The PDK used here is ASAP7 with modified .lib files: the timing, capacitance and power values were changed, while the .lef, .gds and wire RC files are unchanged. All results below are for the modified .lib, and differ from what the original PDK gives.

--- src/rtl/z80_mem_bridge.sv ---
`default_nettype none
// ============================================================================
// Module      : z80_mem_bridge
// Description : Bridges a tv80s-style Z80 bus to a simple req/ack memory
//               port. Each CPU bus cycle becomes one memory request. The CPU
//               is held with cpu_wait_n until the memory acknowledges, or
//               until a timeout sets the sticky bus_err flag.
//               Define Z80_BRIDGE_IO_EN to forward IO cycles to memory page
//               0x10xx. Without it, IO reads return 0xFF, IO writes are
//               dropped, and the CPU is not stalled.
// Revision    : 1.0  initial release
// ============================================================================
module z80_mem_bridge #(
  parameter int MIN_WAIT = 0,   // extra wait cycles after each mem_ack (0-15)
  parameter int TIMEOUT  = 255  // max cycles mem_req waits for mem_ack (1-255)
) (
  input  logic        clk,
  input  logic        reset_n,
  // tv80s bus
  input  logic [15:0] cpu_a,
  input  logic [7:0]  cpu_do,
  input  logic        cpu_mreq_n,
  input  logic        cpu_iorq_n,
  input  logic        cpu_rd_n,
  input  logic        cpu_wr_n,
  input  logic        cpu_m1_n,
  input  logic        cpu_rfsh_n,
  output logic [7:0]  cpu_di,
  output logic        cpu_wait_n,
  // memory side
  output logic        mem_req,
  output logic        mem_we,
  output logic [15:0] mem_addr,
  output logic [7:0]  mem_wdata,
  input  logic        mem_ack,
  input  logic [7:0]  mem_rdata,
  // status
  output logic        bus_err
);

  typedef enum logic [1:0] {
    S_IDLE  = 2'd0,
    S_REQ   = 2'd1,
    S_XWAIT = 2'd2,
    S_DONE  = 2'd3
  } state_t;

  // Terminal counts. The counter starts at 0, so the last cycle is N-1.
  localparam logic [7:0] TIMEOUT_LAST  = 8'(TIMEOUT - 1);
  localparam logic [7:0] MIN_WAIT_LAST = (MIN_WAIT > 0) ? 8'(MIN_WAIT - 1) : 8'd0;
  localparam bit         HAS_XWAIT     = (MIN_WAIT > 0);

  state_t      state;
  state_t      state_next;
  logic [7:0]  cnt;          // shared timeout / extra-wait counter

  logic        strobe;       // a read or write strobe is active
  logic        mem_start;    // memory access (refresh excluded)
  logic        io_start;     // IO access (interrupt acknowledge excluded)
  logic        inta;         // interrupt acknowledge cycle
  logic        start;        // access that produces a memory request
  logic        ff_load;      // cycle answered locally with 0xFF
  logic [15:0] start_addr;   // address to present for this access

  logic        busy;         // CPU must be stalled this cycle
  logic        take_ack;     // acknowledge accepted this cycle
  logic        timeout_hit;  // request abandoned this cycle

  // Bus cycle decode
  assign strobe    = !cpu_rd_n || !cpu_wr_n;
  assign mem_start = !cpu_mreq_n && cpu_rfsh_n && strobe;
  assign io_start  = !cpu_iorq_n && cpu_m1_n && strobe;
  assign inta      = !cpu_iorq_n && !cpu_m1_n;

`ifdef Z80_BRIDGE_IO_EN
  // IO cycles are forwarded into the 0x10xx window of memory space.
  assign start      = mem_start || io_start;
  assign start_addr = mem_start ? cpu_a : {8'h10, cpu_a[7:0]};
  assign ff_load    = inta;
`else
  // IO cycles never reach memory; reads see an idle (0xFF) bus.
  assign start      = mem_start;
  assign start_addr = cpu_a;
  assign ff_load    = inta || (io_start && !cpu_rd_n);
`endif

  // State register
  always_ff @(posedge clk) begin
    if (!reset_n) begin
      state <= S_IDLE;
    end else begin
      state <= state_next;
    end
  end

  // Next-state decode, handshake events and the combinational wait line
  always_comb begin
    state_next  = state;
    busy        = 1'b0;
    take_ack    = 1'b0;
    timeout_hit = 1'b0;
    case (state)
      S_IDLE: begin
        busy = start;
        if (start) begin
          state_next = S_REQ;
        end
      end
      S_REQ: begin
        busy = 1'b1;
        // An ack in the last allowed cycle still wins over the timeout.
        if (mem_ack && mem_req) begin
          take_ack   = 1'b1;
          state_next = HAS_XWAIT ? S_XWAIT : S_DONE;
        end else if (cnt == TIMEOUT_LAST) begin
          timeout_hit = 1'b1;
          state_next  = S_DONE;
        end
      end
      S_XWAIT: begin
        busy = 1'b1;
        if (cnt == MIN_WAIT_LAST) begin
          state_next = S_DONE;
        end
      end
      S_DONE: begin
        // Wait for the CPU to end its bus cycle so one cycle gives one request.
        if (cpu_mreq_n && cpu_iorq_n) begin
          state_next = S_IDLE;
        end
      end
      default: begin
        state_next = S_IDLE;
      end
    endcase
    cpu_wait_n = !reset_n || !busy;
  end

  // Request registers, read-data latch, counter and error flag
  always_ff @(posedge clk) begin
    if (!reset_n) begin
      mem_req   <= 1'b0;
      mem_we    <= 1'b0;
      mem_addr  <= 16'h0000;
      mem_wdata <= 8'h00;
      cpu_di    <= 8'hFF;
      bus_err   <= 1'b0;
      cnt       <= 8'd0;
    end else begin
      case (state)
        S_IDLE: begin
          cnt <= 8'd0;
          if (start) begin
            mem_req   <= 1'b1;
            mem_we    <= !cpu_wr_n;
            mem_addr  <= start_addr;
            mem_wdata <= cpu_do;
          end else if (ff_load) begin
            cpu_di <= 8'hFF;
          end
        end
        S_REQ: begin
          if (take_ack) begin
            mem_req <= 1'b0;
            cnt     <= 8'd0;
            if (!mem_we) begin
              cpu_di <= mem_rdata;
            end
          end else if (timeout_hit) begin
            mem_req <= 1'b0;
            bus_err <= 1'b1;
            cnt     <= 8'd0;
            if (!mem_we) begin
              cpu_di <= 8'hFF;
            end
          end else begin
            cnt <= cnt + 8'd1;
          end
        end
        S_XWAIT: begin
          cnt <= cnt + 8'd1;
        end
        S_DONE: begin
          cnt <= 8'd0;
        end
        default: begin
          cnt <= 8'd0;
        end
      endcase
    end
  end

endmodule
`default_nettype wire

--- config.mk ---
export PLATFORM = asap7
export DESIGN_NAME = z80_mem_bridge
export DESIGN_NICKNAME = d
export VERILOG_FILES = /design/src/rtl/z80_mem_bridge.sv
export SDC_FILE = /design/constraint.sdc
export NUM_CORES = 1
export LEC_CHECK = 0
export BUFFER_PORTS_ARGS = -buffer_cell BUFx2_ASAP7_75t_R
export CAP_MARGIN = 0
export CORE_MARGIN = 1
export CORE_UTILIZATION = 54
export CORNER = TC
export CTS_CLUSTER_DIAMETER = 10
export DETAILED_ROUTE_END_ITERATION = 8
export GPL_TIMING_DRIVEN = 0
export PLACE_DENSITY = 0.87
export SYNTH_ARGS = -nofsm -noshare
export SYNTH_HDL_FRONTEND = slang
export SYNTH_SLANG_ARGS = --single-unit
export TC_NLDM_LIB_FILES = /design/modified/asap7sc7p5t_AO_RVT_TT_nldm_211120.lib /design/modified/asap7sc7p5t_INVBUF_RVT_TT_nldm_220122.lib /design/modified/asap7sc7p5t_OA_RVT_TT_nldm_211120.lib /design/modified/asap7sc7p5t_SIMPLE_RVT_TT_nldm_211120.lib /design/modified/asap7sc7p5t_SEQ_RVT_TT_nldm_220123.lib
--- constraint.sdc ---
# times in ps, capacitances in fF
create_clock -name clk -period 890 [get_ports clk]
set_clock_uncertainty 10 [all_clocks]
set_input_delay 44.5 -clock clk [delete_from_list [all_inputs] [get_ports clk]]
set_output_delay 44.5 -clock clk [all_outputs]
set_load 1 [all_outputs]
--- asap7_excerpts/config.mk ---
# Some lines of asap7/config.mk
# A value set with ?= is a default, which the design's own settings replace.
export DONT_USE_CELLS          = *x1p*_ASAP7* *xp*_ASAP7*
export DONT_USE_CELLS          += SDF* ICG*
export PLACE_DENSITY ?= 0.60
export MIN_ROUTING_LAYER       ?= M2
export MIN_CLK_ROUTING_LAYER   ?= M4
export MAX_ROUTING_LAYER       ?= M7
--- asap7_excerpts/tech.lef ---
# Some lines of asap7/lef/asap7_tech_1x_201209.lef
LAYER M1
  TYPE ROUTING ;
  DIRECTION VERTICAL ;
  PITCH 0.036 ;
  WIDTH 0.018 ;
END M1
LAYER M2
  TYPE ROUTING ;
  DIRECTION HORIZONTAL ;
  WIDTH 0.018 ;
  PITCH 0.045 0.036 ;
END M2
LAYER M3
  TYPE ROUTING ;
  DIRECTION VERTICAL ;
  PITCH 0.036 ;
  WIDTH 0.018 ;
END M3
LAYER M4
  TYPE ROUTING ;
  DIRECTION HORIZONTAL ;
  PITCH 0.048 ;
  WIDTH 0.024 ;
END M4
LAYER M5
  TYPE ROUTING ;
  DIRECTION VERTICAL ;
  PITCH 0.048 ;
  WIDTH 0.024 ;
END M5
LAYER M6
  TYPE ROUTING ;
  DIRECTION HORIZONTAL ;
  PITCH 0.064 ;
  WIDTH 0.032 ;
END M6
LAYER M7
  TYPE ROUTING ;
  DIRECTION VERTICAL ;
  PITCH 0.064 ;
  WIDTH 0.032 ;
  TYPE ROUTING ;
  DIRECTION VERTICAL ;
END M7
# Some lines of asap7/lef/asap7sc7p5t_28_R_1x_220121a.lef
SITE asap7sc7p5t
  CLASS CORE ;
  SIZE 0.054 BY 0.270 ;
END asap7sc7p5t
--- asap7_excerpts/setRC.tcl ---
# Some lines of asap7/setRC.tcl
# kohm/um and fF/um, for estimates until the routed wires are extracted.
set_layer_rc -layer M2 -resistance 4.62311E-02 -capacitance 1.84542E-01
set_layer_rc -layer M3 -resistance 3.63251E-02 -capacitance 1.53955E-01
set_layer_rc -layer M4 -resistance 2.03083E-02 -capacitance 1.89434E-01
set_layer_rc -layer M5 -resistance 1.93005E-02 -capacitance 1.71593E-01
set_layer_rc -layer M6 -resistance 1.18619E-02 -capacitance 1.76146E-01
set_layer_rc -layer M7 -resistance 1.25311E-02 -capacitance 1.47030E-01
set_wire_rc -signal -resistance 3.23151E-02 -capacitance 1.73323E-01
set_wire_rc -clock -resistance 5.13971E-02 -capacitance 1.44549E-01
--- asap7_excerpts/modified/cells.lib ---
/* Modified .lib (not the original ASAP7 values) */
/* Excerpt of the modified library that the flow read. It holds, for a selection of cell families,
   the type with the most instances after synthesis (run 1). Some cells of the worst setup path
   after layout (run 1) are included. Some of that path's arcs have their delay table, with only the
   index points near the path's slews and loads. Where several tables fit an arc's edges, the
   slowest sets its delay; tables that set no delay on this path are left out. The other tables are
   samples, cut to their first index points. All files have the units and conditions of the first.
   Everything else is left out. */
/* /design/modified/asap7sc7p5t_AO_RVT_TT_nldm_211120.lib (modified) */
library (asap7sc7p5t_AO_RVT_TT_nldm_211120) {
  delay_model : table_lookup;
  capacitive_load_unit (1,ff);
  leakage_power_unit : "1pW";
  time_unit : "1ps";
  voltage_unit : "1V";
  nom_voltage : 0.7;
  lu_table_template (delay_template_7x7_x1) {
    variable_1 : input_net_transition;
    variable_2 : total_output_net_capacitance;
  }
  cell (AOI21x1_ASAP7_75t_R) {
    area : 0.11664;
    leakage_power () {
      value : 255.188;
    }
    pin (Y) {
      direction : output;
      function : "(!A1 * !B) + (!A2 * !B)";
      timing () {
        related_pin : "A1";
        timing_sense : negative_unate;
        timing_type : combinational;
        cell_rise (delay_template_7x7_x1) {
          index_1 ("5, 10, 20");
          index_2 ("0.36, 0.72, 1.44");
          values ( \
            "7.73055, 9.17626, 11.9542", \
            "8.91054, 10.3425, 13.1371", \
            "10.6712, 12.395, 15.5005" \
          );
        }
      }
    }
    pin (A1) {
      direction : input;
      capacitance : 0.967892;
    }
    pin (A2) {
      direction : input;
      capacitance : 0.838061;
    }
    pin (B) {
      direction : input;
      capacitance : 0.986902;
    }
  }
}
/* /design/modified/asap7sc7p5t_INVBUF_RVT_TT_nldm_220122.lib (modified) */
library (asap7sc7p5t_INVBUF_RVT_TT_nldm_211120) {
  lu_table_template (delay_template_7x7_x1) {
    variable_1 : input_net_transition;
    variable_2 : total_output_net_capacitance;
  }
  cell (BUFx2_ASAP7_75t_R) {
    area : 0.0729;
    leakage_power () {
      value : 184.175;
    }
    pin (Y) {
      direction : output;
      function : "A";
      timing () {
        related_pin : "A";
        timing_sense : positive_unate;
        timing_type : combinational;
        cell_rise (delay_template_7x7_x1) {
          index_1 ("10, 20");
          index_2 ("1.44, 2.88");
          values ( \
            "33.71, 39.5575", \
            "39.5297, 45.4167" \
          );
        }
      }
    }
    pin (A) {
      direction : input;
      capacitance : 0.603735;
    }
  }
  cell (BUFx6f_ASAP7_75t_R) {
    area : 0.1458;
    pin (Y) {
      direction : output;
      function : "A";
      timing () {
        related_pin : "A";
        timing_sense : positive_unate;
        timing_type : combinational;
        cell_fall (delay_template_7x7_x1) {
          index_1 ("20, 40, 80");
          index_2 ("5.76, 11.52");
          values ( \
            "41.7924, 48.4991", \
            "52.6921, 59.6318", \
            "67.8417, 75.071" \
          );
        }
      }
    }
    pin (A) {
      direction : input;
      capacitance : 1.35924;
    }
  }
  cell (INVx1_ASAP7_75t_R) {
    area : 0.04374;
    leakage_power () {
      value : 111.526;
    }
    pin (Y) {
      direction : output;
      function : "!A";
      timing () {
        related_pin : "A";
        timing_sense : negative_unate;
        timing_type : combinational;
        cell_rise (delay_template_7x7_x1) {
          index_1 ("10, 20");
          index_2 ("0.72, 1.44");
          values ( \
            "9.83028, 13.126", \
            "13.1003, 17.2535" \
          );
        }
      }
    }
    pin (A) {
      direction : input;
      capacitance : 0.650924;
    }
  }
}
/* /design/modified/asap7sc7p5t_OA_RVT_TT_nldm_211120.lib (modified) */
library (asap7sc7p5t_OA_RVT_TT_nldm_211120) {
  lu_table_template (delay_template_7x7_x1) {
    variable_1 : input_net_transition;
    variable_2 : total_output_net_capacitance;
  }
  power_lut_template (power_template_7x7_x1) {
    variable_1 : input_transition_time;
    variable_2 : total_output_net_capacitance;
  }
  cell (OA211x2_ASAP7_75t_R) {
    area : 0.11664;
    leakage_power () {
      value : 263.02;
    }
    pin (Y) {
      direction : output;
      function : "(A1 * B * C) + (A2 * B * C)";
      timing () {
        related_pin : "B";
        timing_sense : positive_unate;
        timing_type : combinational;
        when : "(A1 * A2 * C)";
        cell_fall (delay_template_7x7_x1) {
          index_1 ("5, 10, 20");
          index_2 ("1.44, 2.88, 5.76");
          values ( \
            "36.1427, 40.2721, 46.893", \
            "37.9405, 42.1044, 48.6863", \
            "41.3399, 45.4838, 52.1103" \
          );
        }
      }
      internal_power () {
        related_pin : "C";
        when : "(!A1 * A2 * B)";
        rise_power (power_template_7x7_x1) {
          index_1 ("5, 10, 20");
          index_2 ("1.44, 2.88");
          values ( \
            "0.131365, 0.13568", \
            "0.129989, 0.134401", \
            "0.129009, 0.133083" \
          );
        }
      }
    }
    pin (A1) {
      direction : input;
      capacitance : 0.458806;
    }
    pin (A2) {
      direction : input;
      capacitance : 0.485894;
    }
    pin (B) {
      direction : input;
      capacitance : 0.370183;
    }
    pin (C) {
      direction : input;
      capacitance : 0.380187;
    }
  }
}
/* /design/modified/asap7sc7p5t_SIMPLE_RVT_TT_nldm_211120.lib (modified) */
library (asap7sc7p5t_SIMPLE_RVT_TT_nldm_211120) {
  lu_table_template (delay_template_7x7_x1) {
    variable_1 : input_net_transition;
    variable_2 : total_output_net_capacitance;
  }
  power_lut_template (power_template_7x7_x1) {
    variable_1 : input_transition_time;
    variable_2 : total_output_net_capacitance;
  }
  cell (AND2x2_ASAP7_75t_R) {
    area : 0.08748;
    leakage_power () {
      value : 217.19;
    }
    pin (Y) {
      direction : output;
      function : "(A * B)";
      timing () {
        related_pin : "A";
        timing_sense : positive_unate;
        timing_type : combinational;
        cell_rise (delay_template_7x7_x1) {
          index_1 ("5, 10, 20");
          index_2 ("1.44, 2.88, 5.76");
          values ( \
            "28.6475, 33.9301, 43.1081", \
            "30.4333, 35.6999, 44.9132", \
            "33.8367, 39.0943, 48.2841" \
          );
        }
      }
    }
    pin (A) {
      direction : input;
      capacitance : 0.570325;
    }
    pin (B) {
      direction : input;
      capacitance : 0.62106;
    }
  }
  cell (NAND2x1_ASAP7_75t_R) {
    area : 0.08748;
    leakage_power () {
      value : 116.781;
    }
    pin (Y) {
      direction : output;
      function : "(!A) + (!B)";
      timing () {
        related_pin : "A";
        timing_sense : negative_unate;
        timing_type : combinational;
        cell_rise (delay_template_7x7_x1) {
          index_1 ("5, 10");
          index_2 ("0.72, 1.44");
          values ( \
            "15.2543, 19.6117", \
            "17.776, 22.2764" \
          );
        }
      }
      internal_power () {
        related_pin : "B";
        rise_power (power_template_7x7_x1) {
          index_1 ("5, 10, 20");
          index_2 ("0.72, 1.44");
          values ( \
            "0.182261, 0.189512", \
            "0.175091, 0.180771", \
            "0.167998, 0.17232" \
          );
        }
      }
    }
    pin (A) {
      direction : input;
      capacitance : 0.980281;
    }
    pin (B) {
      direction : input;
      capacitance : 0.980428;
    }
  }
  cell (NOR2x2_ASAP7_75t_R) {
    area : 0.1458;
    leakage_power () {
      value : 252.754;
    }
    pin (Y) {
      direction : output;
      function : "(!A * !B)";
      timing () {
        related_pin : "A";
        timing_sense : negative_unate;
        timing_type : combinational;
        cell_rise (delay_template_7x7_x1) {
          index_1 ("5, 10");
          index_2 ("1.44, 2.88");
          values ( \
            "12.4406, 16.2562", \
            "14.4301, 18.2704" \
          );
        }
      }
    }
    pin (A) {
      direction : input;
      capacitance : 2.51003;
    }
    pin (B) {
      direction : input;
      capacitance : 2.66608;
    }
  }
  cell (OR2x2_ASAP7_75t_R) {
    area : 0.08748;
    leakage_power () {
      value : 165.205;
    }
    pin (Y) {
      direction : output;
      function : "(A) + (B)";
      timing () {
        related_pin : "B";
        timing_sense : positive_unate;
        timing_type : combinational;
        cell_fall (delay_template_7x7_x1) {
          index_1 ("20, 40");
          index_2 ("1.44, 2.88");
          values ( \
            "27.0485, 30.4386", \
            "32.9334, 36.3745" \
          );
        }
      }
    }
    pin (A) {
      direction : input;
      capacitance : 0.456045;
    }
    pin (B) {
      direction : input;
      capacitance : 0.468688;
    }
  }
  cell (XOR2x2_ASAP7_75t_R) {
    area : 0.16038;
    leakage_power () {
      value : 301.512;
    }
    pin (Y) {
      direction : output;
      function : "(A * !B) + (!A * B)";
      timing () {
        related_pin : "A";
        timing_sense : positive_unate;
        timing_type : combinational;
        when : "!B";
        cell_rise (delay_template_7x7_x1) {
          index_1 ("5, 10, 20");
          index_2 ("1.44, 2.88");
          values ( \
            "25.757, 30.1253", \
            "27.1058, 31.4711", \
            "29.6069, 33.9518" \
          );
        }
      }
    }
    pin (A) {
      direction : input;
      capacitance : 0.884004;
    }
    pin (B) {
      direction : input;
      capacitance : 0.93315;
    }
  }
}
/* /design/modified/asap7sc7p5t_SEQ_RVT_TT_nldm_220123.lib (modified) */
library (asap7sc7p5t_SEQ_RVT_TT_nldm_220123) {
  lu_table_template (delay_template_7x7) {
    variable_1 : input_net_transition;
    variable_2 : total_output_net_capacitance;
  }
  power_lut_template (passive_power_template_7x1) {
    variable_1 : input_transition_time;
  }
  cell (DFFHQNx1_ASAP7_75t_R) {
    area : 0.2916;
    leakage_power () {
      value : 480.15;
    }
    pin (QN) {
      direction : output;
      function : "IQN";
      timing () {
        related_pin : "CLK";
        timing_sense : non_unate;
        timing_type : rising_edge;
        cell_fall (delay_template_7x7) {
          index_1 ("40, 80");
          index_2 ("1.44, 2.88");
          values ( \
            "105.995, 120.377", \
            "119.379, 133.769" \
          );
        }
      }
    }
    pin (CLK) {
      direction : input;
      capacitance : 0.450999;
      internal_power () {
        when : "(!D * !QN)";
        fall_power (passive_power_template_7x1) {
          index_1 ("5, 10, 20");
          values ( \
            "0.482023, 0.47914, 0.474185" \
          );
        }
      }
    }
    pin (D) {
      direction : input;
      capacitance : 0.530881;
    }
    ff (IQN,IQNN) {
      clocked_on : "CLK";
      next_state : "!D";
    }
  }
}
Results with the modified .lib:
[Use of the excerpt's cells after synthesis (run 1)]
Instances and area
  INVx1: number 49, area 2.143 um2
  DFFHQNx1: number 45, area 13.122 um2
  NAND2x1: number 32, area 2.799 um2
  BUFx2: number 29, area 2.114 um2
  OA211x2: number 27, area 3.149 um2
  AND2x2: number 13, area 1.137 um2
  AOI21x1: number 10, area 1.166 um2
  OR2x2: number 5, area 0.437 um2
  XOR2x2: number 2, area 0.321 um2
  BUFx6f: number 2, area 0.292 um2
  NOR2x2: number 1, area 0.146 um2
  types not in the excerpt (22): number 47, area 5.497 um2
  total: number 262, area 32.324 um2

[Worst setup path after layout (run 1), arc by arc]
Extracted parasitics: loads include the wires, and delays are computed at the effective capacitance, not at the whole load.
Launch
  kind: register to output
  launch clock arrival: 105.0 ps
Arc by arc
  DFFHQNx1: pins CLK to QN, transitions rise to fall, input wire delay 0.0 ps, slew at the input 70.0 ps, fanout 1, load 1.46 fF, cell delay 116.1 ps
  BUFx6f: pins A to Y, transitions fall to fall, input wire delay 0.1 ps, slew at the input 43.4 ps, fanout 9, load 11.19 fF, cell delay 59.9 ps
  OR2x2: pins B to Y, transitions fall to fall, input wire delay 1.1 ps, slew at the input 34.1 ps, fanout 3, load 2.20 fF, cell delay 32.9 ps
  OA211x2: pins B to Y, transitions fall to fall, input wire delay 0.1 ps, slew at the input 16.1 ps, fanout 2, load 1.52 fF, cell delay 40.2 ps
  INVx1: pins A to Y, transitions fall to rise, input wire delay 0.1 ps, slew at the input 16.4 ps, fanout 1, load 0.84 fF, cell delay 12.5 ps
  BUFx2: pins A to Y, transitions rise to rise, input wire delay 0.1 ps, slew at the input 13.9 ps, fanout 1, load 1.21 fF, cell delay 35.0 ps
End of the path
  data arrival time: 403.4 ps
  required time: 835.5 ps
  slack: 432.1 ps

Results with the modified .lib:
==> flow_summary.ini, run 1 <==
[critical_path]
setup.worst_path.end_class = primary output
crit_path_cell_trace = BUFx6f > OR2x2 > OA211x2 > INVx1 > BUFx2
criticalPathCategory = register to primary output
worstPathRequired_ps = 836
max_stage_delay_ps = 116
critical_path_arrival_ps = 403
crit_fanout = 9
startpoint_type = register
crit_path_top_delay_cell = DFFHQNx1

[synth]
syn_nets = 303
synth.distinct_cells = 33
synth_area_leaders = DFFHQNx1 (41%), OA211x2 (9.7%), NAND2x1 (8.7%)
ys_warn_count = 1
synth_top_cell_by_area = DFFHQNx1
avgSynthCellArea_um2 = 0.123
netlist_instances = 262
syn_area_um2 = 32.3
ys_ff_latch = 45
ys_seq_area_frac = 0.406
synth_top_area_frac = 0.406

[grt]
grt_overflow_total = 0
grt_pass1_vias = 2463
grt_max_degree = 14
grt_pass1_wl_um = 1030
grtUsageTotal = 0.0829

[clock_network]
cts_sinks = 45
htreeDepth = 2
clockRootBuffer = BUFx2
cts-buffers-inserted = 5
clockBufferDepth = 2
cts_tree = built
cts_setup_buffers = 0
path_clk_slew_ps = 73
clkLatencyLatePin_ps = 107

[cells_and_area]
layout_commonest_cell = BUFx2
n_fill_cell = 277
layout_common_cells = BUFx2 (151), INVx1 (49), DFFHQNx1 (45), NAND2x1 (32), OA211x2 (27)
syn_to_final_growth_pct = 32.8
num_antenna_cells = 0
nNetsFinal = 425
final_layout_size_suffix_gt1_frac = 0.571
stdcell_area_um2 = 42.9

[drt]
wl_m2_um = 227
drt_wl_total_um = 625
wl_m3_um = 301
wire_per_inst_um = 1.42
wl_m4_um = 50
postRouteAntennaNets = 0
vias_per_cell = 5.68
drc = 0
top_layer = M5
vias = 2506
drt_iter0_drc = 20
firstDrtPassIters = 3

[placement]
portBuffers = 76
placed_area_um2 = 39.5
gp_congestion = 0.526
dp_hpwl_um = 445

[floorplanning]
die-height_um = 9.74
die_x_um = 9.74
pin_count = 77
rows = 28
initial_core_util = 0.558
dieArea_um2 = 94.8
core_area_um2 = 58.0

[timing]
tns_ps = 0
fmax_mhz = 2180
slew_violations = 0
slew_headroom = 0.618
finalHoldViolations = 0
setup_viol = 0
worstMarginPinSlew_ps = 122
grt_setup_unrepaired = no
hold_ws_ps = 10.0
period_minus_slack_ps = 458
period_share = 0.515

[power]
ir_drop_v = 0.00116
p_leak_nw = 67.0
pwr_density_cell_nw_per_um2 = 4020
total_power_uw = 173

[hold_path]
min_path_type = input pin to register

[flow_run]
cap_violations = 0

[run_status]
status = complete, no violations
==> where the power goes <==
group	internal [mW]	leakage [nW]	switching, mW
Combinational	0.0374	45.4	0.0385
Clock	0.00836	0.868	0.0189
Sequential	0.0619	20.7	0.00743
Total	0.108	67.0	0.0648
==> layout make-up <==
type,count,area (um2),area share
multi-input combinational,129,13.9,0.323
sequential,45,13.1,0.306
timing repair buffer,115,8.38,0.195
buffer,37,3.06,0.0713
inverter,51,2.27,0.0530
tap,56,1.63,0.0380
clock buffer,7,0.510,0.0119
clock inverter,1,0.0875,0.00204
==> worst max-delay path: cells and delay by family (launching register included) <==
| family | cells | cell delay [ps] |
|---|---|---|
| flops | 1 | 116 |
| simple gates | 1 | 33 |
| buf+inv | 3 | 108 |
| compound gates | 1 | 40 |
==> Yosys cell counts <==
library cell,instances
INVx2,1
OAI21x1,1
BUFx5,1
NAND3x2,3
BUFx3,1
AO221x2,1
AND4x1,1
OA21x2,2
AOI21x1,10
INVx1,49
AOI211x1,1
BUFx4f,3
OAI22x1,1
AND3x2,1
BUFx6f,2
OR3x1,5
OR3x2,1
AND5x1,9
DFFHQNx1,45
XOR2x2,2
INVx3,1
BUFx2,29
OR5x2,1
AND2x2,13
OR2x2,5
NAND2x1,32
AND3x1,6
NAND2x2,1
NOR2x2,1
AO21x1,4
NOR2x1,1
OA211x2,27
BUFx4,1
==> path summary, 6_finish.rpt <==
kind                            slack [ps]  depth (start not counted)                     end                   from
worst max-delay path                   432                          5              cpu_wait_n  state[0]$_SDFFE_PN0P_
worst min-delay path                    10                          5  cpu_di[4]$_SDFFE_PN1P_             cpu_rfsh_n
worst max register to register         452                          6   state[0]$_SDFFE_PN0P_  state[1]$_SDFFE_PN0P_
worst min register to register          95                          2    mem_req$_SDFFE_PN0P_   mem_req$_SDFFE_PN0P_
==> logic make-up after synthesis <==
kind of cell,share of synthesized area
simple gates,0.250
xor+xnor,0.00992
flops,0.406
buf+inv,0.165
compound gates,0.169
==> per-stage QoR <==
stage,worst slack [ps],utilization,cells
2_1_floorplan,490,-,262
3_3_place_gp,478,0.681,394
3_5_place_dp,471,0.681,394
4_1_cts,427,0.741,441
5_1_grt,414,0.741,441
6_report,432,0.741,441
==> metal layers <==
layer | vias to the layer above | GRT usage
M1 | 1064 | -
M2 | 1269 | 0.166
M3 | 125 | 0.165
M4 | 48 | 0.0287
M5 | 0 | 0.0462
M6 | 0 | 0
M7 | - | 0
==> registers in the layout, summed over array words and instances, names as in the netlist <==
| signal | cells |
|---|---|
| bus_err | 1 |
| cnt | 8 |
| cpu_di | 8 |
| mem_addr | 16 |
| mem_req | 1 |
| mem_wdata | 8 |
| mem_we | 1 |
| state | 2 |
==> timing repair <==
item	in CTS	in global routing
hold endpoints to repair	37	0
hold buffers	39	0
gates resized for setup	0	0
Note: power is estimated with default switching activity, not from simulation.
==> run 2: changes to the inputs <==
CORE_UTILIZATION = 47   (was 54)
PLACE_DENSITY = 0.81   (was 0.87)
clock period = 370 ps   (was 890 ps; I/O delays follow)
Results with the modified .lib:
==> run 2 against run 1 <==
Compared with the run above: critical path depth rose by 2; die area rose by 12%; total power rose to 2.8 times the previous value; clock power rose to 3.1 times the previous value; register-to-register slack got worse by 510 ps; first-iteration DRC count rose to 3.4 times the previous value; final cell count rose by 13%; final area rose by 14%; flip-flop and latch count did not move; worst hold slack got worse by 3.2 ps; core utilization fell by 0.69 points; setup slack got worse by 490 ps; largest cell class is now non-clock buffers; the run now ends with setup timing unresolved.
==> flow_summary.ini, run 2 (synthesis gave the netlist of run 1 again) <==
[cells_and_area]
regMostFlops = mem_addr
num_antenna_cells = 0
layout_commonest_cell = BUFx2
largest_reg_flops = 16
nNetsFinal = 479
layout_common_cells = BUFx2 (180), INVx1 (47), DFFHQNx1 (44), NAND2x1 (31), OA211x2 (27)
syn_to_final_growth_pct = 51.9
final_cells = 499
final_layout_size_suffix_gt1_frac = 0.647
n_fill_cell = 317

[floorplanning]
pin_count = 77
die-height_um = 10.3
core_area_um2 = 66.9
dieArea_um2 = 106
initial_core_util = 0.483
die_x_um = 10.3
rows = 30

[drt]
drt_iter0_drc = 67
wl_m2_um = 284
wl_m3_um = 383
vias = 2858
wl_m4_um = 61
postRouteAntennaNets = 0
drt_wl_total_um = 767
firstDrtPassIters = 3
wire_per_inst_um = 1.54
drc = 0
vias_per_cell = 5.73

[placement]
gp_congestion = 0.525
dp_hpwl_um = 479
portBuffers = 76
place_inst = 398

[critical_path]
max_stage_delay_ps = 117
crit_path_top_delay_cell = DFFHQNx1
critical_path_arrival_ps = 513
crit_path_cell_trace = BUFx6f > BUFx6f > NOR2x2 > NAND3x2 > BUFx6f > AND3x1 > OR2x2
worstPathRequired_ps = 458
cp_common_cell = BUFx6f
criticalPathCategory = register to register
path_delay_family = buffers and inverters
setup.worst_path.end_class = register
crit_fanout = 7
critical_path_buf_inv_count = 3
startpoint_type = register

[clock_network]
cts-buffers-inserted = 5
cts_tree = built
clockRootBuffer = BUFx2
cts_sinks = 45
path_clk_slew_ps = 70
clockBufferDepth = 2
clkLatencyLatePin_ps = 106
htreeDepth = 2

[timing]
period_minus_slack_ps = 425
slew_violations = 0
worstMarginPinSlew_ps = 103
grt_setup_unrepaired = yes
final.setup.worst_slack_ps = -54.9
finalHoldViolations = 0
period_share = 1.15
fmax_mhz = 2350
setup_viol = 44
slew_headroom = 0.677
tns_ps = -1564

[grt]
grt_overflow_total = 0
grt_pass1_wl_um = 1220
grt_pass1_vias = 2781
grtUsageTotal = 0.0882
grt_max_degree = 14

[flow_run]
cap_violations = 0

[hold_path]
min_path_type = input pin to register

[power]
ir_drop_v = 0.00298
pwr_density_cell_nw_per_um2 = 9690
total_power_uw = 476
p_leak_nw = 77.5

[run_status]
status = finished, violations left
violations = setup timing
run 2: changes by cell type in the layout (fill, tap and decap cells not counted), sizes merged:
cell  delta
INV      -1
BUF     +55
run 2: metal layers:
layer,vias to the layer above,track usage,part of all wire
M7,-,0,0
M6,0,0,0
M5,0,0.0366,0.048
M4,46,0.0258,0.080
M3,160,0.182,0.50
M2,1480,0.184,0.37
M1,1172,-,-
run 2: worst paths after layout:
kind	start	end	slack [ps]	cells after the start
worst max-delay path	state[0]$_SDFFE_PN0P_	state[0]$_SDFFE_PN0P_	-55	7
worst min-delay path	cpu_iorq_n	cpu_di[1]$_SDFFE_PN1P_	7	6
worst max register to register	state[0]$_SDFFE_PN0P_	state[0]$_SDFFE_PN0P_	-55	7
worst min register to register	bus_err$_SDFFE_PN0P_	bus_err$_SDFFE_PN0P_	92	2
run 2: metrics by stage:
stage	worst slack [ps]	utilization	hold WS (ps)	area, um2
floorplan	-29.4	-	24.8	32.5
global placement	-41.7	0.594	79.0	39.8
detailed placement	-45.9	0.594	79.6	39.8
CTS	-51.5	0.716	2.49	47.9
global route	-63.6	0.734	3.10	49.1
finish	-54.9	0.734	6.78	49.1
run 2: final cells by class:
cell class | instances | area, um2 | share of cell area
Buffer | 36 | 3.34 | 0.0680
Sequential cell | 45 | 13.1 | 0.268
Timing Repair Buffer | 170 | 12.7 | 0.260
Tap cell | 60 | 1.75 | 0.0356
Clock buffer | 8 | 0.860 | 0.0175
Multi-Input combinational cell | 129 | 15.0 | 0.305
Inverter | 51 | 2.30 | 0.0469
run 2: repair_timing:
item	4_1_cts	5_1_grt
endpoints found under the hold margin	42	0
cloned	4	0
setup endpoints to repair	40	44
pin swaps	7	5
hold buffers	79	0
setup buffers	6	5
resized for setup	18	7
run 2: worst reg2reg max path, stage delays in order (launching register included):
cell and delay (ps):
DFFHQNx1 117, BUFx6f 52, BUFx6f 41, NOR2x2 23
NAND3x2 55, BUFx6f 60, AND3x1 38, OR2x2 20
run 2: power breakdown:
group,switching [mW],internal [mW]
sequential,0.0176,0.149
combinational,0.110,0.115
clock,0.0449,0.0391
